The PDK used here is IHP SG13G2 with a modified .lib file: the timing, capacitance and power values were changed, while the .lef, .gds and wire RC files are unchanged. All results below are for the modified .lib, and differ from what the original PDK gives.

$ cat config.mk
export PLATFORM = ihp-sg13g2
export DESIGN_NAME = csa_add_scheduler
export DESIGN_NICKNAME = d
export VERILOG_FILES = /design/src/rtl/csa_add_scheduler.sv
export SDC_FILE = /design/constraint.sdc
export NUM_CORES = 1
export LEC_CHECK = 0
export ABC_AREA = 1
export BUFFER_PORTS_ARGS = -buffer_cell sg13g2_buf_4
export CORE_MARGIN = 35
export CORE_UTILIZATION = 50
export DETAILED_ROUTE_END_ITERATION = 7
export LIB_FILES = /design/modified/sg13g2_stdcell_typ_1p20V_25C.lib
export PLACE_DENSITY_LB_ADDON = 0.08
export SYNTH_ARGS = -nofsm -noshare
export SYNTH_HDL_FRONTEND = slang
export SYNTH_SLANG_ARGS = --single-unit
export TNS_END_PERCENT = 5
$ cat constraint.sdc
create_clock -name clk -period 2 [get_ports clk]
set_input_delay 0.1 -clock clk [delete_from_list [all_inputs] [get_ports clk]]
set_output_delay 0.1 -clock clk [all_outputs]
set_load 0.02 [all_outputs]
$ cat src/rtl/csa_add_scheduler.sv
// Round-robin scheduler sharing one 4-bit carry-skip adder slice between two requesters.
// Wide operands are summed one nibble per cycle, LSB nibble first, with a registered ripple carry.

module Carry_skip_adder (
    output logic [3:0] sum_o,
    output logic       carry_o,
    input  logic [3:0] a_i,
    input  logic [3:0] b_i,
    input  logic       cin_i
);
    logic [3:0] p;
    logic [3:0] g;
    logic       c1, c2, c3, c4;

    assign p  = a_i ^ b_i;
    assign g  = a_i & b_i;
    assign c1 = g[0] | (p[0] & cin_i);
    assign c2 = g[1] | (p[1] & c1);
    assign c3 = g[2] | (p[2] & c2);
    assign c4 = g[3] | (p[3] & c3);

    assign sum_o   = p ^ {c3, c2, c1, cin_i};
    // Full-propagate group lets the incoming carry bypass the ripple chain.
    assign carry_o = (&p) ? cin_i : c4;
endmodule

module csa_add_scheduler #(
    parameter int unsigned WIDTH = 16
) (
    input  logic             clk,
    input  logic             rst,
    input  logic             req0_i,
    input  logic             req1_i,
    input  logic [WIDTH-1:0] a0_i,
    input  logic [WIDTH-1:0] b0_i,
    input  logic [WIDTH-1:0] a1_i,
    input  logic [WIDTH-1:0] b1_i,
    input  logic             cin0_i,
    input  logic             cin1_i,
    output logic             gnt0_o,
    output logic             gnt1_o,
    output logic             busy_o,
    output logic             done_o,
    output logic             done_id_o,
    output logic [WIDTH-1:0] sum_o,
    output logic             cout_o,
    output logic             ovf_o
);
    localparam int unsigned NSLICE = WIDTH / 4;
    localparam int unsigned IDX_W  = (NSLICE > 1) ? $clog2(NSLICE) : 1;
    localparam int unsigned MSB    = WIDTH - 1;

    typedef enum logic [1:0] {IDLE, RUN, DONE} state_e;

    state_e             state_q, state_d;
    logic [WIDTH-1:0]   a_q, a_d, b_q, b_d, res_q, res_d, sum_q, sum_d;
    logic [IDX_W-1:0]   idx_q, idx_d;
    logic               cy_q, cy_d, last_id_q, last_id_d;
    logic               gnt0_q, gnt0_d, gnt1_q, gnt1_d, busy_q, busy_d;
    logic               done_q, done_d, done_id_q, done_id_d;
    logic               cout_q, cout_d, ovf_q, ovf_d;
    logic [3:0]         s_sum;
    logic               s_carry;
    logic               pick1;

    Carry_skip_adder u_slice (
        .sum_o   (s_sum),
        .carry_o (s_carry),
        .a_i     (a_q[{idx_q, 2'b00} +: 4]),
        .b_i     (b_q[{idx_q, 2'b00} +: 4]),
        .cin_i   (cy_q)
    );

    // On a tie the requester not served last wins.
    assign pick1 = req1_i & (~req0_i | ~last_id_q);

    always_comb begin
        state_d   = state_q;
        a_d       = a_q;
        b_d       = b_q;
        res_d     = res_q;
        cy_d      = cy_q;
        idx_d     = idx_q;
        last_id_d = last_id_q;
        gnt0_d    = 1'b0;
        gnt1_d    = 1'b0;
        done_d    = 1'b0;
        busy_d    = busy_q;
        done_id_d = done_id_q;
        sum_d     = sum_q;
        cout_d    = cout_q;
        ovf_d     = ovf_q;
        case (state_q)
            IDLE: begin
                busy_d = 1'b0;
                if (req0_i || req1_i) begin
                    gnt0_d    = ~pick1;
                    gnt1_d    = pick1;
                    last_id_d = pick1;
                    a_d       = pick1 ? a1_i : a0_i;
                    b_d       = pick1 ? b1_i : b0_i;
                    cy_d      = pick1 ? cin1_i : cin0_i;
                    idx_d     = '0;
                    busy_d    = 1'b1;
                    state_d   = RUN;
                end
            end
            RUN: begin
                res_d[{idx_q, 2'b00} +: 4] = s_sum;
                cy_d  = s_carry;
                idx_d = idx_q + IDX_W'(1);
                if (idx_q == IDX_W'(NSLICE - 1)) begin
                    state_d = DONE;
                end
            end
            DONE: begin
                sum_d     = res_q;
                cout_d    = cy_q;
                ovf_d     = (a_q[MSB] == b_q[MSB]) && (res_q[MSB] != a_q[MSB]);
                done_d    = 1'b1;
                done_id_d = last_id_q;
                state_d   = IDLE;
            end
            default: state_d = IDLE;
        endcase
    end

    always_ff @(posedge clk or posedge rst) begin
        if (rst) begin
            state_q   <= IDLE;
            a_q       <= '0;
            b_q       <= '0;
            res_q     <= '0;
            cy_q      <= 1'b0;
            idx_q     <= '0;
            last_id_q <= 1'b1;
            gnt0_q    <= 1'b0;
            gnt1_q    <= 1'b0;
            busy_q    <= 1'b0;
            done_q    <= 1'b0;
            done_id_q <= 1'b0;
            sum_q     <= '0;
            cout_q    <= 1'b0;
            ovf_q     <= 1'b0;
        end else begin
            state_q   <= state_d;
            a_q       <= a_d;
            b_q       <= b_d;
            res_q     <= res_d;
            cy_q      <= cy_d;
            idx_q     <= idx_d;
            last_id_q <= last_id_d;
            gnt0_q    <= gnt0_d;
            gnt1_q    <= gnt1_d;
            busy_q    <= busy_d;
            done_q    <= done_d;
            done_id_q <= done_id_d;
            sum_q     <= sum_d;
            cout_q    <= cout_d;
            ovf_q     <= ovf_d;
        end
    end

    assign gnt0_o    = gnt0_q;
    assign gnt1_o    = gnt1_q;
    assign busy_o    = busy_q;
    assign done_o    = done_q;
    assign done_id_o = done_id_q;
    assign sum_o     = sum_q;
    assign cout_o    = cout_q;
    assign ovf_o     = ovf_q;
endmodule

$ cat ihp-sg13g2_excerpts/config.mk
# Excerpt of ihp-sg13g2/config.mk
# The design's config.mk overrides what is set with ?=.
export DONT_USE_CELLS += \
sg13g2_lgcp_1 \
sg13g2_sighold \
sg13g2_slgcp_1 \
sg13g2_dfrbp_2
export MIN_ROUTING_LAYER    ?= Metal2
export MAX_ROUTING_LAYER    ?= Metal5
$ cat ihp-sg13g2_excerpts/tech.lef
# Excerpt of ihp-sg13g2/lef/sg13g2_tech.lef
LAYER Metal1
  TYPE ROUTING ;
  DIRECTION HORIZONTAL ;
  PITCH 0.42 ;
  WIDTH 0.16 ;
END Metal1
LAYER Metal2
  TYPE ROUTING ;
  DIRECTION VERTICAL ;
  PITCH 0.48 ;
  WIDTH 0.20 ;
END Metal2
LAYER Metal3
  TYPE ROUTING ;
  DIRECTION HORIZONTAL ;
  PITCH 0.42 ;
  WIDTH 0.20 ;
END Metal3
LAYER Metal4
  TYPE ROUTING ;
  DIRECTION VERTICAL ;
  PITCH 0.48 ;
  WIDTH 0.20 ;
END Metal4
LAYER Metal5
  TYPE ROUTING ;
  DIRECTION HORIZONTAL ;
  PITCH 0.42 ;
  WIDTH 0.20 ;
END Metal5
# Excerpt of ihp-sg13g2/lef/sg13g2_stdcell.lef
SITE CoreSite
  CLASS CORE ;
  SIZE 0.48 BY 3.78 ;
END CoreSite
$ cat ihp-sg13g2_excerpts/setRC.tcl
# Excerpt of ihp-sg13g2/setRC.tcl
# Resistance in kohm and capacitance in pF, per um of wire. Final timing uses extracted values instead.
set_layer_rc -layer Metal2 -resistance 2.53519E-03 -capacitance 1.69121E-04
set_layer_rc -layer Metal3 -resistance 1.54329E-03 -capacitance 1.82832E-04
set_layer_rc -layer Metal4 -resistance 6.31424E-04 -capacitance 1.66454E-04
set_layer_rc -layer Metal5 -resistance 6.84051E-04 -capacitance 8.57431E-05
set_wire_rc -signal -resistance 2.07259E-03 -capacitance 1.73072E-04
set_wire_rc -clock -resistance 2.48603E-03 -capacitance 1.44812E-04
$ cat ihp-sg13g2_excerpts/modified/cells.lib
/* modified .lib: these are not the original PDK's values */
/* An excerpt, not the whole library; the values are the modified ones that the flow read. Cells:
   for some kinds of gate, the type with the most instances after synthesis of the first run. Some
   cells of the worst setup path after layout of the first run are included. Delay tables are given
   for some arcs of that path, cut to the rows and columns near its slews and loads. The other
   tables are samples, cut to their first index points. Other cells, attributes and tables are
   omitted. */
/* /design/modified/sg13g2_stdcell_typ_1p20V_25C.lib (modified) */
library (sg13g2_stdcell_typ_1p20V_25C) {
  delay_model : table_lookup;
  capacitive_load_unit (1,pf);
  leakage_power_unit : "1pW";
  time_unit : "1ns";
  voltage_unit : "1V";
  nom_voltage : 1.2;
  power_lut_template (POWER_7x7ds1) {
    variable_1 : input_transition_time;
    variable_2 : total_output_net_capacitance;
  }
  lu_table_template (TIMING_DELAY_7x7ds1) {
    variable_1 : input_net_transition;
    variable_2 : total_output_net_capacitance;
  }
  power_lut_template (passive_POWER_7x1ds1) {
    variable_1 : input_transition_time;
  }
  cell (sg13g2_a21oi_1) {
    area : 9.072;
    cell_leakage_power : 99.595;
    pin (Y) {
      direction : "output";
      function : "!((A1*A2)+B1)";
      timing () {
        related_pin : "A1";
        timing_sense : negative_unate;
        timing_type : combinational;
        cell_rise (TIMING_DELAY_7x7ds1) {
          index_1 ("0.0186, 0.0966");
          index_2 ("0.001, 0.0234, 0.039");
          values ( \
            "0.03659, 0.139388, 0.209614", \
            "0.0566653, 0.164706, 0.235263" \
          );
        }
      }
    }
    pin (A1) {
      direction : "input";
      capacitance : 0.00241114;
    }
    pin (A2) {
      direction : "input";
      capacitance : 0.00243959;
    }
    pin (B1) {
      direction : "input";
      capacitance : 0.00230263;
    }
  }
  cell (sg13g2_buf_1) {
    area : 7.2576;
    cell_leakage_power : 65.087;
    pin (X) {
      direction : "output";
      function : "A";
      timing () {
        related_pin : "A";
        timing_sense : positive_unate;
        timing_type : combinational;
        cell_rise (TIMING_DELAY_7x7ds1) {
          index_1 ("0.0186, 0.0966, 0.174, 0.3294");
          index_2 ("0.001, 0.0234, 0.039");
          values ( \
            "0.0323056, 0.0749548, 0.103279", \
            "0.0539333, 0.0969982, 0.125369", \
            "0.0674622, 0.111006, 0.139323", \
            "0.0863902, 0.131758, 0.160021" \
          );
        }
      }
    }
    pin (A) {
      direction : "input";
      capacitance : 0.00178808;
    }
  }
  cell (sg13g2_dfrbpq_1) {
    area : 48.9888;
    cell_leakage_power : 306.31;
    pin (Q) {
      direction : "output";
      function : "IQ";
      timing () {
        related_pin : "CLK";
        timing_sense : non_unate;
        timing_type : rising_edge;
        cell_rise (TIMING_DELAY_7x7ds1) {
          index_1 ("0.0186, 0.0966");
          index_2 ("0.001, 0.0234");
          values ( \
            "0.107855, 0.152874", \
            "0.133779, 0.179194" \
          );
        }
      }
    }
    pin (CLK) {
      direction : "input";
      capacitance : 0.00301895;
      internal_power () {
        rise_power (passive_POWER_7x1ds1) {
          index_1 ("0.0186, 0.0966, 0.174");
          values ( \
            "0.0112677, 0.0108737, 0.0109006" \
          );
        }
      }
    }
    pin (D) {
      direction : "input";
      capacitance : 0.00154739;
    }
    pin (RESET_B) {
      direction : "input";
      capacitance : 0.00554446;
    }
    ff (IQ,IQN) {
      clear : "RESET_B'";
      clocked_on : "CLK";
      next_state : "D";
    }
  }
  cell (sg13g2_inv_1) {
    area : 5.4432;
    cell_leakage_power : 35.9118;
    pin (Y) {
      direction : "output";
      function : "!(A)";
      timing () {
        related_pin : "A";
        timing_sense : negative_unate;
        timing_type : combinational;
        cell_fall (TIMING_DELAY_7x7ds1) {
          index_1 ("0.0186, 0.0966");
          index_2 ("0.001, 0.0234");
          values ( \
            "0.0212757, 0.0771986", \
            "0.0424621, 0.1261" \
          );
        }
      }
    }
    pin (A) {
      direction : "input";
      capacitance : 0.00312552;
    }
  }
  cell (sg13g2_mux2_1) {
    area : 18.144;
    cell_leakage_power : 123.169;
    pin (X) {
      direction : "output";
      function : "(!S*A0)+(S*A1)";
      timing () {
        related_pin : "A0";
        timing_sense : positive_unate;
        timing_type : combinational;
        cell_rise (TIMING_DELAY_7x7ds1) {
          index_1 ("0.0186, 0.0966, 0.174");
          index_2 ("0.001, 0.0234");
          values ( \
            "0.0653205, 0.123709", \
            "0.0946831, 0.153347", \
            "0.114664, 0.174066" \
          );
        }
      }
    }
    pin (A0) {
      direction : "input";
      capacitance : 0.00289177;
    }
    pin (A1) {
      direction : "input";
      capacitance : 0.00299999;
    }
    pin (S) {
      direction : "input";
      capacitance : 0.00525232;
    }
  }
  cell (sg13g2_nand2_1) {
    area : 7.2576;
    cell_leakage_power : 56.0595;
    pin (Y) {
      direction : "output";
      function : "!(A*B)";
      timing () {
        related_pin : "A";
        timing_sense : negative_unate;
        timing_type : combinational;
        cell_rise (TIMING_DELAY_7x7ds1) {
          index_1 ("0.0186, 0.0966, 0.174");
          index_2 ("0.001, 0.0234");
          values ( \
            "0.0134036, 0.0512476", \
            "0.0257863, 0.0764127", \
            "0.0319658, 0.0963517" \
          );
        }
      }
      internal_power () {
        related_pin : "B";
        rise_power (POWER_7x7ds1) {
          index_1 ("0.0186, 0.0966, 0.174");
          index_2 ("0.001, 0.0234");
          values ( \
            "0.00168797, 0.00181564", \
            "0.00155596, 0.00169785", \
            "0.00165664, 0.00164448" \
          );
        }
      }
    }
    pin (A) {
      direction : "input";
      capacitance : 0.00279935;
    }
    pin (B) {
      direction : "input";
      capacitance : 0.00288878;
    }
  }
  cell (sg13g2_nor2_1) {
    area : 7.2576;
    cell_leakage_power : 75.4604;
    pin (Y) {
      direction : "output";
      function : "!(A+B)";
      timing () {
        related_pin : "A";
        timing_sense : negative_unate;
        timing_type : combinational;
        cell_rise (TIMING_DELAY_7x7ds1) {
          index_1 ("0.0186, 0.0966, 0.174");
          index_2 ("0.001, 0.0234");
          values ( \
            "0.0293635, 0.121042", \
            "0.0459274, 0.142828", \
            "0.0549276, 0.161837" \
          );
        }
      }
    }
    pin (A) {
      direction : "input";
      capacitance : 0.00270621;
    }
    pin (B) {
      direction : "input";
      capacitance : 0.00259796;
    }
  }
  cell (sg13g2_o21ai_1) {
    area : 9.072;
    cell_leakage_power : 88.648;
    pin (Y) {
      direction : "output";
      function : "!((A1+A2)*B1)";
      timing () {
        related_pin : "A2";
        timing_sense : negative_unate;
        timing_type : combinational;
        cell_rise (TIMING_DELAY_7x7ds1) {
          index_1 ("0.0186, 0.0966, 0.174");
          index_2 ("0.001, 0.0234, 0.039");
          values ( \
            "0.039769, 0.147128, 0.22014", \
            "0.0597702, 0.171355, 0.244607", \
            "0.0738086, 0.195021, 0.268571" \
          );
        }
        cell_fall (TIMING_DELAY_7x7ds1) {
          index_1 ("0.0186, 0.0966");
          index_2 ("0.001, 0.0234");
          values ( \
            "0.0267392, 0.0908976", \
            "0.0425446, 0.114744" \
          );
        }
      }
      internal_power () {
        related_pin : "B1";
        rise_power (POWER_7x7ds1) {
          index_1 ("0.0186, 0.0966, 0.174");
          index_2 ("0.001, 0.0234, 0.039");
          values ( \
            "0.00136365, 0.00177718, 0.00177104", \
            "0.00124016, 0.00158713, 0.0016185", \
            "0.00135955, 0.00147065, 0.00158044" \
          );
        }
      }
    }
    pin (A1) {
      direction : "input";
      capacitance : 0.00276467;
    }
    pin (A2) {
      direction : "input";
      capacitance : 0.00273929;
    }
    pin (B1) {
      direction : "input";
      capacitance : 0.0026319;
    }
  }
  cell (sg13g2_xor2_1) {
    area : 14.5152;
    cell_leakage_power : 155.246;
    pin (X) {
      direction : "output";
      function : "(A^B)";
      timing () {
        related_pin : "A";
        timing_sense : non_unate;
        timing_type : combinational;
        cell_rise (TIMING_DELAY_7x7ds1) {
          index_1 ("0.0186, 0.0966");
          index_2 ("0.001, 0.0234");
          values ( \
            "0.0422829, 0.13728", \
            "0.0628845, 0.161112" \
          );
        }
      }
    }
    pin (A) {
      direction : "input";
      capacitance : 0.00459622;
    }
    pin (B) {
      direction : "input";
      capacitance : 0.00410849;
    }
  }
}
The following results are with the modified .lib, not the original.
# Word-level counts from Yosys, hierarchy flattened
# Index checks and enable logic that the tools add are counted.
# op_classes
add_sub_neg,2
eq_ne,8
shifts,4
muxes,18
bitwise_logic,16
reduce_logical,9
# ops
cell,count
16-bit 2-to-1 mux,2
16-bit by 5-bit indexed part select with 4-bit output,2
16-bit bitwise mux,1
"4-bit by 6-bit variable shift with 16-bit output, first input constant",1
4-bit by 6-bit indexed part select with 16-bit output,1
1-bit 2-to-1 mux,9
2-bit one-hot mux with 2 select lines,2
4-bit bitwise XOR,2
2-bit 2-to-1 mux,3
"2-bit inequality test, second input constant",3
4-bit negation with 6-bit output,1
2-bit AND reduction,3
1-bit AND,5
1-bit bitwise OR,5
4-bit AND,1
"2-bit == test, second input constant",2
4-bit AND reduction,1
1-bit NOT,3
3-bit AND reduction,1
"2-bit by 1-bit adder with 2-bit output, second input constant",1
"2-bit by 1-bit == test with 1-bit output, second input constant",1
2-bit zero test,1
1-bit one-hot mux with 2 select lines,1
2-bit nonzero test,1
other kinds (4),4
# totals
ff_bits,77
wordCells,72

# Longest topological paths before layout
# Gate-level depths: netlist of the first run.
# logic_depth
depth_word,12
depth_mapped,17
ltp_nobuf,16

# Cells and area by module
# From an unflattened synthesis of the first run, not the netlist that was laid out.
# hier_totals
cells_unflattened,416
hier_area_um2,7030.5
# by_module_without_submodules
mod,instances,cells_each,area_each_um2
csa_add_scheduler,1,392,6794.6
Carry_skip_adder,1,24,235.9

# Worst setup path after synthesis of the first run
# No wires, ideal clock.
# synth_timing
kind,register to register
startpoint,register idx_q[1]
endpoint,register res_q[10]
arrival_time_ns,0.672
setup_slack_ns,1.246
path_stages_with_launch,12
path_cell_list,dfrbpq_1 buf_16 nor2_2 nand2_1 o21ai_1 nor2_2 xnor2_1 nand2_1 nand2_2 xor2_1 nor2_1 a21oi_2
# synth_between
elab_chain_cells,11
word_cells_on_any_way,15
cone_classes,add/sub: 1; shift: 4; mux: 1; bitwise: 9
# synth_rtl
element,line,text
"start, declared",57,"logic [IDX_W-1:0] idx_q, idx_d;"
"start signal, assigned",151,idx_q <= idx_d;
"16-bit by 5-bit indexed part select with 4-bit output, on equally long branches","69, 70",
4-bit bitwise XOR,15,assign p = a_i ^ b_i;
1-bit AND,17,assign c1 = g[0] | (p[0] & cin_i);
1-bit bitwise OR,17,
1-bit AND,18,assign c2 = g[1] | (p[1] & c1);
1-bit bitwise OR,18,
1-bit AND,19,assign c3 = g[2] | (p[2] & c2);
1-bit bitwise OR,19,
4-bit bitwise XOR,22,"assign sum_o = p ^ {c3, c2, c1, cin_i};"
4-bit by 6-bit indexed part select with 16-bit output,109,"res_d[{idx_q, 2'b00} +: 4] = s_sum;"
16-bit bitwise mux (*),109,
"end signal, assigned",149,res_q <= res_d;
"end, declared",56,"logic [WIDTH-1:0] a_q, a_d, b_q, b_d, res_q, res_d, sum_q, sum_d;"
# Every way passes the cells marked *; elsewhere a longest branch is shown, timed or not.
# A chain may end at the register's enable or synchronous reset.

# Worst setup path in the final report of the first run
# layout_timing
startpoint,register last_id_q
endpoint,register b_q[2]
# layout_between
elab_chain_cells,4
# layout_rtl
element,line,text
"start, declared",58,"logic cy_q, cy_d, last_id_q, last_id_d;"
"start signal, assigned",152,last_id_q <= last_id_d;
1-bit NOT,75,assign pick1 = req1_i & (~req0_i | ~last_id_q);
1-bit bitwise OR,75,
1-bit AND,75,
16-bit 2-to-1 mux,101,b_d = pick1 ? b1_i : b0_i;
"end signal, assigned",132,b_q <= '0;
"end signal, assigned",148,b_q <= b_d;
"end, declared",56,
# Every way passes these cells.

# Cells and area after synthesis of the first run, for the excerpt's cell types
# synth_cells_by_type
lib_cell,count,area_um2
dfrbpq_1,77,3772.1
o21ai_1,76,689.5
nand2_1,68,493.5
nor2_1,54,391.9
inv_1,33,179.6
buf_1,16,116.1
a21oi_1,13,117.9
mux2_1,8,145.2
xor2_1,3,43.5
other types (17),86,987.0
all cells,434,6936.4

# Cell delays on the worst setup path of the routed design of the first run
# Loads are pin plus wire capacitance. Wire resistance can move a delay away from a plain table lookup.
# layout_path_start
kind,register to register
launch_clk_at_ns,0.1847
# layout_arcs
lib_cell,pins,edges,wire_delay_in_ns,input_slew_ns,load_cap_pF,arc_delay_ns
dfrbpq_1,CLK to Q,rise to rise,0.0000,0.0181,0.0111,0.1279
inv_1,A to Y,rise to fall,0.0001,0.0374,0.0032,0.0324
a21oi_1,A1 to Y,fall to rise,0.0000,0.0210,0.0168,0.1098
buf_1,A to X,rise to rise,0.0001,0.1246,0.0296,0.1130
buf_1,A to X,rise to rise,0.0005,0.0824,0.0225,0.0910
buf_1,A to X,rise to rise,0.0003,0.0644,0.0278,0.0956
buf_1,A to X,rise to rise,0.0004,0.0775,0.0305,0.1042
buf_1,A to X,rise to rise,0.0005,0.0846,0.0349,0.1142
o21ai_1,A2 to Y,rise to fall,0.0005,0.0962,0.0044,0.0534
o21ai_1,A2 to Y,fall to rise,0.0000,0.0336,0.0050,0.0626
# layout_capture
arrival_time_ns,1.0915
required_ns,2.0993
setup_slack_ns,1.0078

The following results are with the modified .lib, not the original.
==> summary.log, run 1 <==
qor: outcome.outcome finished, violations left
qor: outcome.violations max-fanout violations
qor: synthesis.synth_seq_area_share 0.544
qor: clock_tree.cts.sinks 77
qor: synthesis.post_syn_area 0.00694 mm2
qor: place.port_buffers 92
qor: drt.drt_iter0_drc 145
qor: worst_setup_path.end_kind flip-flop
qor: synthesis.yosys.area.top_type dfrbpq_1
qor: pwr.switching_power 1.88 mW
qor: worst_setup_path.worstPathCellList inv_1, a21oi_1, buf_1, buf_1, buf_1, buf_1, buf_1, o21ai_1, o21ai_1
qor: worst_setup_path.setup.worst_path.start_class flip-flop
qor: sta.timing.final.setup_violations 0
qor: pwr.power_leakage 257 nW
qor: sta.fin_tns_setup 0 ns
qor: worst_setup_path.max_stage_delay 0.13 ns
qor: sta.post_route_clock_skew 0.00123 ns
qor: worst_setup_path.worstRegToRegCells 9
qor: clock_tree.clkTransAtPathRegs 0.02 ns
qor: place.gpl.final_weighted_congestion 0.534
qor: sta.worst_slew_pin_slew 0.200 ns
qor: grt.grt.busiest_layer Metal2
qor: sta.slew_viol_final 0
qor: clock_tree.worstSkewPairLatency 0.19 ns
qor: floorplan.initial_utilization 0.520
qor: pwr.finalPower 6.51 mW
qor: synthesis.synthDistinctLibCells 26
qor: pwr.power-per-cell-area 745 mW/mm2
qor: place.placed_cell_area 0.00833 mm2
qor: drt.finalWirelength 14,000 um
qor: clock_tree.cts_h_tree_depth 4
qor: floorplan.design.portCount 93
qor: grt.grt.overflow.total 0
qor: drt.drc_errors 0
qor: place.hpwlAfterDp 11,800 um
qor: pwr.p_sw_frac 0.289
qor: sta.achievable-frequency 1.01 GHz
qor: synthesis.synthesis_warning_total 1
qor: drt.antenna_violating_nets_post_route 0
qor: drt.routed_wire_length_per_instance 24.8 um
qor: synthesis.synthesis.area_per_instance 16.0 um2
qor: clock_tree.cts_tree done
qor: floorplan.die_area 0.0353 mm2
qor: pwr.power.clock.fraction 0.149
qor: clock_tree.clock_tree.root_cell buf_4
qor: synthesis.syn_nets 504
qor: floorplan.num_rows 30
qor: grt.track_usage 0.0544
qor: floorplan.tapCellCount 0
qor: pwr.power_report.internal_total 4.63 mW
qor: clock_tree.max-clock-path-buffers 2
qor: floorplan.dieHeight 188 um
qor: finish.nNetsFinal 634
qor: synthesis.synth.area.top_cells dfrbpq_1, o21ai_1, nand2_1, nor2_1, inv_1
qor: grt.globalRoutemetal4Util 0
qor: hold_path.worst_hold_path_type in -> reg
qor: finish.most_common_cell_after_layout_fill_and_taps_aside buf_4
qor: worst_setup_path.setup.worst_path.class reg -> reg
qor: floorplan.core_area 0.0133 mm2
qor: hold_path.min_from a1_i[14]
qor: grt.first_global_vias 3,454
qor: place.placed_cells 545
qor: clock_tree.postCtsSetupRepairBufs 0
qor: grt.gr-usage-metal2 0.133
qor: synthesis.synth-seq-cells 77
qor: clock_tree.hold_buffers 0
qor: synthesis.cells_after_synthesis 434
qor: worst_setup_path.reg_to_reg_startpoint last_id_q$_DFFE_PP1P_
qor: finish.fill_cells 698
qor: floorplan.die_width 188 um
qor: flow_run.maxCapViolations 0
qor: finish.diodes 0
qor: sta.timing.max_slew.rel_slack 0.920
qor: sta.fin_crit_sh 0.496
qor: finish.drive_gt1_frac 0.257
qor: grt.initial_antenna_violation_count 0
qor: sta.hold-worst-slack 0.0474 ns
qor: drt.detail_route.first_pass.iterations 4
qor: clock_tree.cts-buffers-inserted 17
qor: grt.metal3_usage 0.0892
qor: sta.hold_viol 0
qor: finish.post_route_cell_area 0.00874 mm2
qor: hold_path.hold-path-cell-count 3
qor: grt.grt_start_max_net_pins 17
qor: finish.final_cell_count_no_fill 565
qor: pwr.sequentialPowerShare 0.524
qor: worst_setup_path.critPathSlowestCell dfrbpq_1
qor: sta.drv_fanout 1
qor: synthesis.post-synth-top-area-fraction 0.544
qor: finish.synthToLayoutAreaGrowth 26.0%
qor: grt.grt_first_pass_wirelength 22,100 um
qor: clock_tree.postCtsResizedCells 0
qor: drt.num_vias 3,143
qor: drt.drt-vias-per-instance 5.56
qor: worst_setup_path.crit_fanout 8
qor: sta.rsz0062_at_grt no
qor: worst_setup_path.critPathRequiredTime 2.10 ns
qor: worst_setup_path.worstPathArrival 1.09 ns
qor: worst_setup_path.cp-startpoint last_id_q$_DFFE_PP1P_
qor: pwr.power.share.combinational 0.327
qor: worst_setup_path.crit_path_frequent_cell buf_1
qor: sta.finalCriticalPeriod 0.992 ns
qor: finish.mostFrequentLayoutCells buf_4, dfrbpq_1, o21ai_1
qor: pwr.vdd_ir_drop_max 10.6 mV
## Yosys cell counts
master,count
xor2_1,3
nor2_1,54
dfrbpq_1,77
a21oi_1,13
mux2_1,8
buf_16,2
o21ai_1,76
inv_4,2
nand2b_2,1
a22oi_1,2
buf_1,16
nand4_1,2
nor2b_1,2
xnor2_1,2
nand2_2,12
nor3_2,2
nand2_1,68
a21o_1,2
nor2b_2,8
nor2_2,5
a21oi_2,4
inv_2,2
nand3_1,17
nand2b_1,19
inv_1,33
nand3b_1,2
## logic make-up after synthesis
logic type / Yosys count / share of synthesized area
DFF: 77 / 0.544
and+or+nand+nor: 192 / 0.232
buffers and inverters: 55 / 0.0609
AOI/OAI and AO/OA: 97 / 0.132
xor gates and xnor gates: 5 / 0.0105
muxes: 8 / 0.0209
## flip-flops by register name (all words and copies together) (netlist names)
name       cells
sum_o         16
res_q         16
gnt0_o         1
busy_o         1
state_q        2
done_id_o      1
gnt1_o         1
ovf_o          1
a_q           16
cy_q           1
idx_q          2
b_q           16
last_id_q      1
done_o         1
cout_o         1
## worst max-delay path: cells and delay by family (launching register included)
family	cells	cell delay, ns
buffers and inverters	6	0.54
AOI/OAI and AO/OA	3	0.22
DFF	1	0.13
## metrics by stage
step | setup WS, ns | util
after floorplan | 0.290 | -
after global placement | 1.04 | 0.625
after detailed placement | 0.998 | 0.625
after CTS | 1.01 | 0.656
after global routing | 0.905 | 0.656
final | 1.01 | 0.656
## routing by layer
metal | wire (um) | share of wire | vias up
Metal2 | 7630 | 0.54 | 1387
Metal5 | 0 | 0 | -
Metal4 | 133 | 0.0095 | 0
Metal1 | - | - | 1729
Metal3 | 6240 | 0.45 | 27
## path summary, 6_finish.rpt
path | end | slack (ns)
setup / recovery | b_q[2]$_DFFE_PP0P_ | 1.01
hold / removal | a_q[14]$_DFFE_PP0P_ | 0.05
setup reg to reg | b_q[2]$_DFFE_PP0P_ | 1.01
hold reg to reg | a_q[3]$_DFFE_PP0P_ | 0.18
max in group asynchronous | b_q[14]$_DFFE_PP0P_ | 1.34
min in group asynchronous | done_o$_DFF_PP0_ | 0.21
## cell type report
type,instances,area [um2],share of cell area
clock buffers,17,392,0.0448
clock inverters,3,16.3,0.00187
inverters,37,216,0.0247
multi-input cells,302,2740,0.314
flip-flops and latches,77,3770,0.432
repair buffers,129,1600,0.183
## power groups by stage
stage          Combinational, mW  Clock, mW  Sequential, mW
6_report                    2.13      0.972            3.41
5_1_grt                     2.44       1.05            3.47
4_1_cts                     2.17      0.994            3.42
3_5_place_dp                2.16          0            3.43
3_3_place_gp                2.13          0            3.42
2_1_floorplan               1.40          0            3.49
Power figures use the tool's default switching activity.
==> run 2: changes to the inputs <==
Settings changed: ABC_AREA 1 to 0.
Clock period 2 ns to 1.05 ns, I/O delays scaled along.
The following results are with the modified .lib, not the original.
==> summary.log, run 2 <==
qor: worst_setup_path.worstPathArrival 1.08 ns [was 1.09 ns]
qor: pwr.power_report.internal_total 9.27 mW [was 4.63 mW]
qor: synthesis.synthDistinctLibCells 25 [was 26]
qor: finish.most_common_cell_after_layout_fill_and_taps_aside buf_4 [unchanged]
qor: synthesis.synth.area.top_cells dfrbpq_1, mux2_1, o21ai_1, mux4_1, a21oi_1 [was dfrbpq_1, o21ai_1, nand2_1, nor2_1, inv_1]
qor: clock_tree.postCtsResizedCells 0 [unchanged]
qor: worst_setup_path.setup.worst_path.start_class flip-flop [unchanged]
qor: synthesis.dominantRegCellSynth dfrbpq_1 [unchanged]
qor: clock_tree.worstSkewPairLatency 0.19 ns [about the same]
qor: sta.achievable-frequency 1.03 GHz [was 1.01 GHz]
qor: floorplan.num_rows 29 [was 30]
qor: synthesis.post_syn_area 0.00668 mm2 [was 0.00694 mm2]
qor: floorplan.tapCellCount 0 [unchanged]
qor: drt.detail_route.first_pass.iterations 4 [unchanged]
qor: synthesis.synth_commonest_cells dfrbpq_1, nand2_1, o21ai_1 [was dfrbpq_1, o21ai_1, nand2_1]
qor: drt.num_vias 2,834 [was 3,143]
qor: floorplan.dieHeight 186 um [was 188 um]
qor: sta.post_route_clock_skew 0.00364 ns [was 0.00123 ns]
qor: drt.drt_iter0_drc 102 [was 145]
qor: hold_path.worst_hold_path_type in -> reg [unchanged]
qor: worst_setup_path.end_kind flip-flop [unchanged]
qor: sta.rsz0062_at_grt no [unchanged]
qor: sta.worst_slew_pin_slew 0.215 ns [was 0.200 ns]
qor: pwr.power.share.combinational 0.320 [was 0.327]
qor: drt.drt-vias-per-instance 5.77 [was 5.56]
qor: finish.mostFrequentLayoutCells buf_4, dfrbpq_1, buf_1 [was buf_4, dfrbpq_1, o21ai_1]
qor: finish.nNetsFinal 560 [was 634]
qor: pwr.vdd_ir_drop_max 18.1 mV [was 10.6 mV]
qor: sta.hold_viol 0 [unchanged]
qor: worst_setup_path.setup.worst_path.class reg -> reg [unchanged]
qor: drt.routed_wire_length_per_instance 29.4 um [was 24.8 um]
qor: synthesis.yosys.area.top_type dfrbpq_1 [unchanged]
qor: grt.initial_antenna_violation_count 0 [unchanged]
qor: synthesis.cells_after_synthesis 336 [was 434]
qor: finish.diodes 0 [unchanged]
qor: worst_setup_path.worstPathCellList buf_1, mux4_1, a22oi_1, inv_1, o21ai_1, xnor2_1, buf_2, mux2_1 [was inv_1, a21oi_1, buf_1, buf_1, buf_1, buf_1, buf_1, o21ai_1, o21ai_1]
qor: clock_tree.max-clock-path-buffers 2 [unchanged]
qor: clock_tree.clock_tree.root_cell buf_4 [unchanged]
qor: synthesis.syn_nets 406 [was 504]
qor: sta.fin_tns_setup 0 ns [unchanged]
qor: sta.slew_viol_final 0 [unchanged]
qor: clock_tree.cts.sinks 77 [unchanged]
qor: place.gpl.final_weighted_congestion 0.555 [was 0.534]
qor: grt.track_usage 0.0570 [was 0.0544]
qor: synthesis.synth-seq-cells 77 [unchanged]
qor: drt.antenna_violating_nets_post_route 0 [unchanged]
qor: synthesis.synthesis.area_per_instance 19.9 um2 [was 16.0 um2]
qor: clock_tree.cts-buffers-inserted 17 [unchanged]
qor: floorplan.core_area 0.0126 mm2 [was 0.0133 mm2]
qor: sta.drv_fanout 1 [unchanged]
qor: flow_run.maxCapViolations 0 [unchanged]
qor: worst_setup_path.critPathRequiredTime 1.15 ns [was 2.10 ns]
qor: outcome.outcome finished, violations left [unchanged]
qor: worst_setup_path.crit_fanout 4 [was 8]
qor: drt.drc_errors 0 [unchanged]
qor: pwr.power_leakage 227 nW [was 257 nW]
qor: place.hpwlAfterDp 12,200 um [was 11,800 um]
qor: clock_tree.cts_tree done [unchanged]
qor: pwr.power.clock.fraction 0.149 [about the same]
qor: sta.timing.final.setup_violations 0 [unchanged]
qor: pwr.sequentialPowerShare 0.531 [was 0.524]
qor: synthesis.most_common_cell_in_the_netlist dfrbpq_1 [unchanged]
qor: pwr.switching_power 3.15 mW [was 1.88 mW]
qor: floorplan.die_width 186 um [was 188 um]
qor: finish.synthToLayoutAreaGrowth 31.8% [was 26.0%]
qor: place.port_buffers 92 [unchanged]
qor: floorplan.initial_utilization 0.529 [was 0.520]
qor: grt.grt_start_max_net_pins 17 [unchanged]
qor: floorplan.design.portCount 93 [unchanged]
qor: finish.drive_gt1_frac 0.238 [was 0.257]
qor: clock_tree.cts_h_tree_depth 4 [unchanged]
qor: sta.timing.max_slew.rel_slack 0.914 [was 0.920]
qor: clock_tree.clkTransAtPathRegs 0.02 ns [about the same]
qor: floorplan.die_area 0.0344 mm2 [was 0.0353 mm2]
qor: pwr.finalPower 12.4 mW [was 6.51 mW]
qor: worst_setup_path.max_stage_delay 0.22 ns [was 0.13 ns]
qor: sta.fin_crit_sh 0.929 [was 0.496]
qor: sta.finalCriticalPeriod 0.975 ns [was 0.992 ns]
qor: grt.grt.overflow.total 0 [unchanged]
qor: grt.first_global_vias 3,012 [was 3,454]
qor: synthesis.synth_seq_area_share 0.565 [was 0.544]
qor: grt.grt_first_pass_wirelength 21,500 um [was 22,100 um]
qor: drt.finalWirelength 14,400 um [was 14,000 um]
qor: outcome.violations max-fanout violations [unchanged]
qor: synthesis.synthesis_warning_total 1 [unchanged]
qor: pwr.p_sw_frac 0.254 [was 0.289]
qor: worst_setup_path.critPathSlowestCell mux4_1 [was dfrbpq_1]
qor: synthesis.post-synth-top-area-fraction 0.565 [was 0.544]
qor: pwr.power-per-cell-area 1410 mW/mm2 [was 745 mW/mm2]
run 2: cell families (layout without fill, tap and decap cells):
group,after synthesis,after routing,share of synthesized area
muxes,44,44,0.146
and+or+nand+nor,96,96,0.120
DFF,77,77,0.565
xor gates and xnor gates,11,11,0.0239
AOI/OAI and AO/OA,79,79,0.110
buffers and inverters,29,184,0.0353
run 2: through the flow:
stage	area, um2	utilization	setup WS (ns)	hold WS (ns)	instances
6_report	8810	0.697	0.0748	0.00958	491
4_1_cts	8680	0.688	0.0571	0.000790	483
3_3_place_gp	8210	0.650	0.0994	0.177	459
3_5_place_dp	8210	0.650	0.0571	0.181	459
2_1_floorplan	6680	-	0.114	0.148	336
5_1_grt	8810	0.697	0.0132	0.00146	491
run 2: critical path, delay by kind of cell (launching register included):
family	cells	cell delay, ns
AO/OA/AOI/OAI	2	0.15
multiplexers	2	0.30
flip-flops	1	0.16
buffers and inverters	3	0.20
XOR/XNOR	1	0.07
run 2: metal layers:
layer | global-route usage | routed length [um] | vias to the layer above
Metal5 | 0 | 0 | -
Metal4 | 0 | 139 | 0
Metal3 | 0.0914 | 6370 | 29
Metal2 | 0.142 | 7940 | 1254
Metal1 | - | - | 1551
run 2: repair_timing:
action                                  in CTS  in global routing
hold buffers                                 4                  7
setup buffers                                0                  1
hold endpoints to repair                     4                  7
endpoints found under the setup margin       0                  2
run 2: area by class of cell:
class,count,area (um2)
Fill cell,580,3820
Sequential cell,77,3770
Multi-Input combinational cell,230,2670
Timing Repair Buffer,155,1900
Clock buffer,17,392
Inverter,9,50.8
Clock inverter,3,16.3
run 2: final timing paths:
path / to / slack (ns) / startpoint / cells after the start
setup reg to reg: res_q[3]$_DFFE_PP0P_ / 0.07 / idx_q[0]$_DFFE_PP0P_ / 8
setup / recovery: res_q[3]$_DFFE_PP0P_ / 0.07 / idx_q[0]$_DFFE_PP0P_ / 8
min in group asynchronous: sum_o[10]$_DFFE_PP0P_ / 0.05 / rst / 2
hold reg to reg: b_q[14]$_DFFE_PP0P_ / 0.18 / b_q[14]$_DFFE_PP0P_ / 2
max in group asynchronous: b_q[1]$_DFFE_PP0P_ / 0.69 / rst / 4
hold / removal: b_q[1]$_DFFE_PP0P_ / 0.01 / b0_i[1] / 3
run 2: power by group through the flow:
stage	logic (mW)	clock network [mW]	registers [mW]
finish	3.97	1.85	6.59
global route	4.36	1.97	6.72
CTS	3.95	1.87	6.62
detailed placement	3.94	0	6.64
global placement	3.83	0	6.61
floorplan	2.62	0	6.56
==> run 3: changes to the inputs <==
Settings changed: CELL_PAD_IN_SITES_DETAIL_PLACEMENT set to 1, CELL_PAD_IN_SITES_GLOBAL_PLACEMENT set to 2, CORE_UTILIZATION 50 to 37.
The following results are with the modified .lib, not the original.
==> summary.log, run 3 (synthesis gave the netlist of run 2 again) <==
qor: outcome.outcome finished, violations left [unchanged]
qor: outcome.violations max-fanout violations [unchanged]
qor: sta.worst_slew_pin_slew 0.369 ns [was 0.215 ns]
qor: sta.fin_crit_sh 0.938 [was 0.929]
qor: worst_setup_path.end_kind flip-flop [unchanged]
qor: pwr.switching_power 3.23 mW [was 3.15 mW]
qor: hold_path.worst_hold_path_type in -> reg [unchanged]
qor: clock_tree.postCtsResizedCells 0 [unchanged]
qor: pwr.power.share.combinational 0.321 [was 0.320]
qor: finish.fin_util 0.506 [was 0.697]
qor: floorplan.initial_utilization 0.388 [was 0.529]
qor: clock_tree.cts-buffers-inserted 17 [unchanged]
qor: drt.drc_errors 0 [unchanged]
qor: finish.nNetsFinal 554 [was 560]
qor: worst_setup_path.worstRegToRegCells 8 [unchanged]
qor: pwr.power_leakage 427 nW [was 227 nW]
qor: floorplan.die_width 204 um [was 186 um]
qor: sta.post_route_clock_skew 0.00550 ns [was 0.00364 ns]
qor: grt.first_global_vias 3,212 [was 3,012]
qor: hold_path.hold-path-cell-count 3 [unchanged]
qor: worst_setup_path.critPathRequiredTime 1.16 ns [was 1.15 ns]
qor: flow_run.maxCapViolations 0 [unchanged]
qor: sta.fin_tns_setup 0 ns [unchanged]
qor: clock_tree.cts_tree done [unchanged]
qor: sta.timing.final.setup_violations 0 [unchanged]
qor: floorplan.design.portCount 93 [unchanged]
qor: hold_path.timing.hold.worst_endpoint b_q[7]$_DFFE_PP0P_ [was b_q[1]$_DFFE_PP0P_]
qor: drt.routed_wire_length_per_instance 32.7 um [was 29.4 um]
qor: pwr.p_sw_frac 0.259 [was 0.254]
qor: clock_tree.cts.sinks 77 [unchanged]
qor: place.hpwlAfterDp 13,200 um [was 12,200 um]
qor: worst_setup_path.setup.worst_path.class reg -> reg [unchanged]
qor: clock_tree.cts_h_tree_depth 4 [unchanged]
qor: grt.initial_antenna_violation_count 0 [unchanged]
qor: finish.mostFrequentLayoutCells buf_4, dfrbpq_1, buf_1 [unchanged]
qor: sta.timing.max_slew.rel_slack 0.853 [was 0.914]
qor: drt.antenna_violating_nets_post_route 0 [unchanged]
qor: drt.drt-vias-per-instance 5.75 [was 5.77]
qor: drt.drt_iter0_drc 126 [was 102]
qor: worst_setup_path.rrSetupSlack 0.07 ns [about the same]
qor: pwr.finalPower 12.5 mW [was 12.4 mW]
qor: grt.track_usage 0.0520 [was 0.0570]
qor: worst_setup_path.crit_fanout 4 [unchanged]
qor: floorplan.core_area 0.0172 mm2 [was 0.0126 mm2]
qor: place.port_buffers 92 [unchanged]
qor: sta.slew_viol_final 0 [unchanged]
qor: pwr.sequentialPowerShare 0.527 [was 0.531]
qor: worst_setup_path.setup.worst_path.start_class flip-flop [unchanged]
qor: clock_tree.worstSkewPairLatency 0.19 ns [about the same]
qor: grt.grt_first_pass_wirelength 24,000 um [was 21,500 um]
qor: sta.finalCriticalPeriod 0.985 ns [was 0.975 ns]
qor: drt.num_vias 2,791 [was 2,834]
qor: sta.rsz0062_at_grt no [unchanged]
qor: worst_setup_path.reg_to_reg_startpoint idx_q[0]$_DFFE_PP0P_ [unchanged]
qor: pwr.power.clock.fraction 0.152 [was 0.149]
qor: grt.grt_start_max_net_pins 17 [unchanged]
qor: worst_setup_path.worstPathArrival 1.09 ns [was 1.08 ns]
qor: pwr.vdd_ir_drop_max 12.9 mV [was 18.1 mV]
qor: sta.drv_fanout 1 [unchanged]
qor: drt.finalWirelength 15,900 um [was 14,400 um]
qor: floorplan.tapCellCount 0 [unchanged]
qor: floorplan.die_area 0.0418 mm2 [was 0.0344 mm2]
qor: place.gpl.final_weighted_congestion 0.536 [was 0.555]
qor: finish.synthToLayoutAreaGrowth 30.4% [was 31.8%]
qor: clock_tree.max-clock-path-buffers 2 [unchanged]
qor: finish.most_common_cell_after_layout_fill_and_taps_aside buf_4 [unchanged]
qor: pwr.power_report.internal_total 9.26 mW [was 9.27 mW]
qor: finish.diodes 0 [unchanged]
qor: pwr.power-per-cell-area 1430 mW/mm2 [was 1410 mW/mm2]
qor: worst_setup_path.reg2reg_to res_q[3]$_DFFE_PP0P_ [unchanged]
qor: sta.hold_viol 0 [unchanged]
qor: hold_path.min_from b0_i[7] [was b0_i[1]]
qor: floorplan.num_rows 34 [was 29]
qor: drt.detail_route.first_pass.iterations 4 [unchanged]
qor: clock_tree.clkTransAtPathRegs 0.02 ns [about the same]
qor: clock_tree.clock_tree.root_cell buf_4 [unchanged]
qor: floorplan.dieHeight 204 um [was 186 um]
qor: sta.achievable-frequency 1.02 GHz [was 1.03 GHz]
qor: grt.grt.overflow.total 0 [unchanged]
qor: finish.drive_gt1_frac 0.239 [was 0.238]
[run 3: cell types whose count changed in the layout (fill, tap and decap cells not counted)]
cell	before	now
dlygate4sd3_1	11	6
buf_2	5	4
[run 3: layout make-up]
type / instances / area (um2)
clock inverters: 3 / 16.3
clock buffers: 17 / 392
inverters: 9 / 50.8
fillers: 1111 / 8500
flip-flops and latches: 77 / 3770
multi-input cells: 230 / 2670
repair buffers: 149 / 1810
[run 3: routing by layer]
metal | routed length (um) | vias to the layer above | track usage
Metal2 | 8400 | 1246 | 0.123
Metal3 | 7370 | 13 | 0.0869
Metal5 | 0 | - | 0
Metal4 | 107 | 0 | 0.00145
Metal1 | - | 1532 | -
[run 3: power groups by stage]
stage / clock [mW] / sequential (mW) / combinational (mW)
6_report: 1.90 / 6.58 / 4.01
5_1_grt: 2.04 / 6.73 / 4.43
4_1_cts: 1.94 / 6.63 / 4.04
3_5_place_dp: 0 / 6.64 / 4.02
3_3_place_gp: 0 / 6.64 / 3.91
2_1_floorplan: 0 / 6.56 / 2.62
[run 3: metrics by stage]
stage	area (um2)	worst slack [ns]	hold slack, ns	std cells
final	8710	0.0653	0.0107	485
after CTS	8690	0.0225	0.000420	483
after global routing	8710	0.0100	0.00379	485
after floorplan	6680	0.114	0.148	336
after global placement	8200	0.0693	0.177	458
after detailed placement	8200	0.0274	0.182	458
[run 3: worst max path at each step]
stage	slack, ns	depth (start not counted)	endpoint	from
finish	0.07	8	res_q[3]$_DFFE_PP0P_	idx_q[0]$_DFFE_PP0P_
CTS	0.02	7	res_q[3]$_DFFE_PP0P_	idx_q[0]$_DFFE_PP0P_
global route	0.01	8	res_q[3]$_DFFE_PP0P_	idx_q[0]$_DFFE_PP0P_
detailed placement	0.03	7	res_q[3]$_DFFE_PP0P_	idx_q[0]$_DFFE_PP0P_
global placement	0.07	7	res_q[3]$_DFFE_PP0P_	idx_q[0]$_DFFE_PP0P_
floorplan	0.11	1	a_q[0]$_DFFE_PP0P_	rst
[run 3: timing repair]
action	CTS	global route
hold buffers	5	1
endpoints found under the hold margin	5	1
setup endpoints to repair	0	4
setup buffers	0	1
[run 3: worst max-delay path, cell delays in order, from the launching register on]
cell	delay [ns]
dfrbpq_1	0.12
buf_1	0.12
mux4_1	0.26
nor2_1	0.08
nor3_2	0.04
o21ai_1	0.09
xnor2_1	0.07
buf_2	0.07
mux2_1	0.07
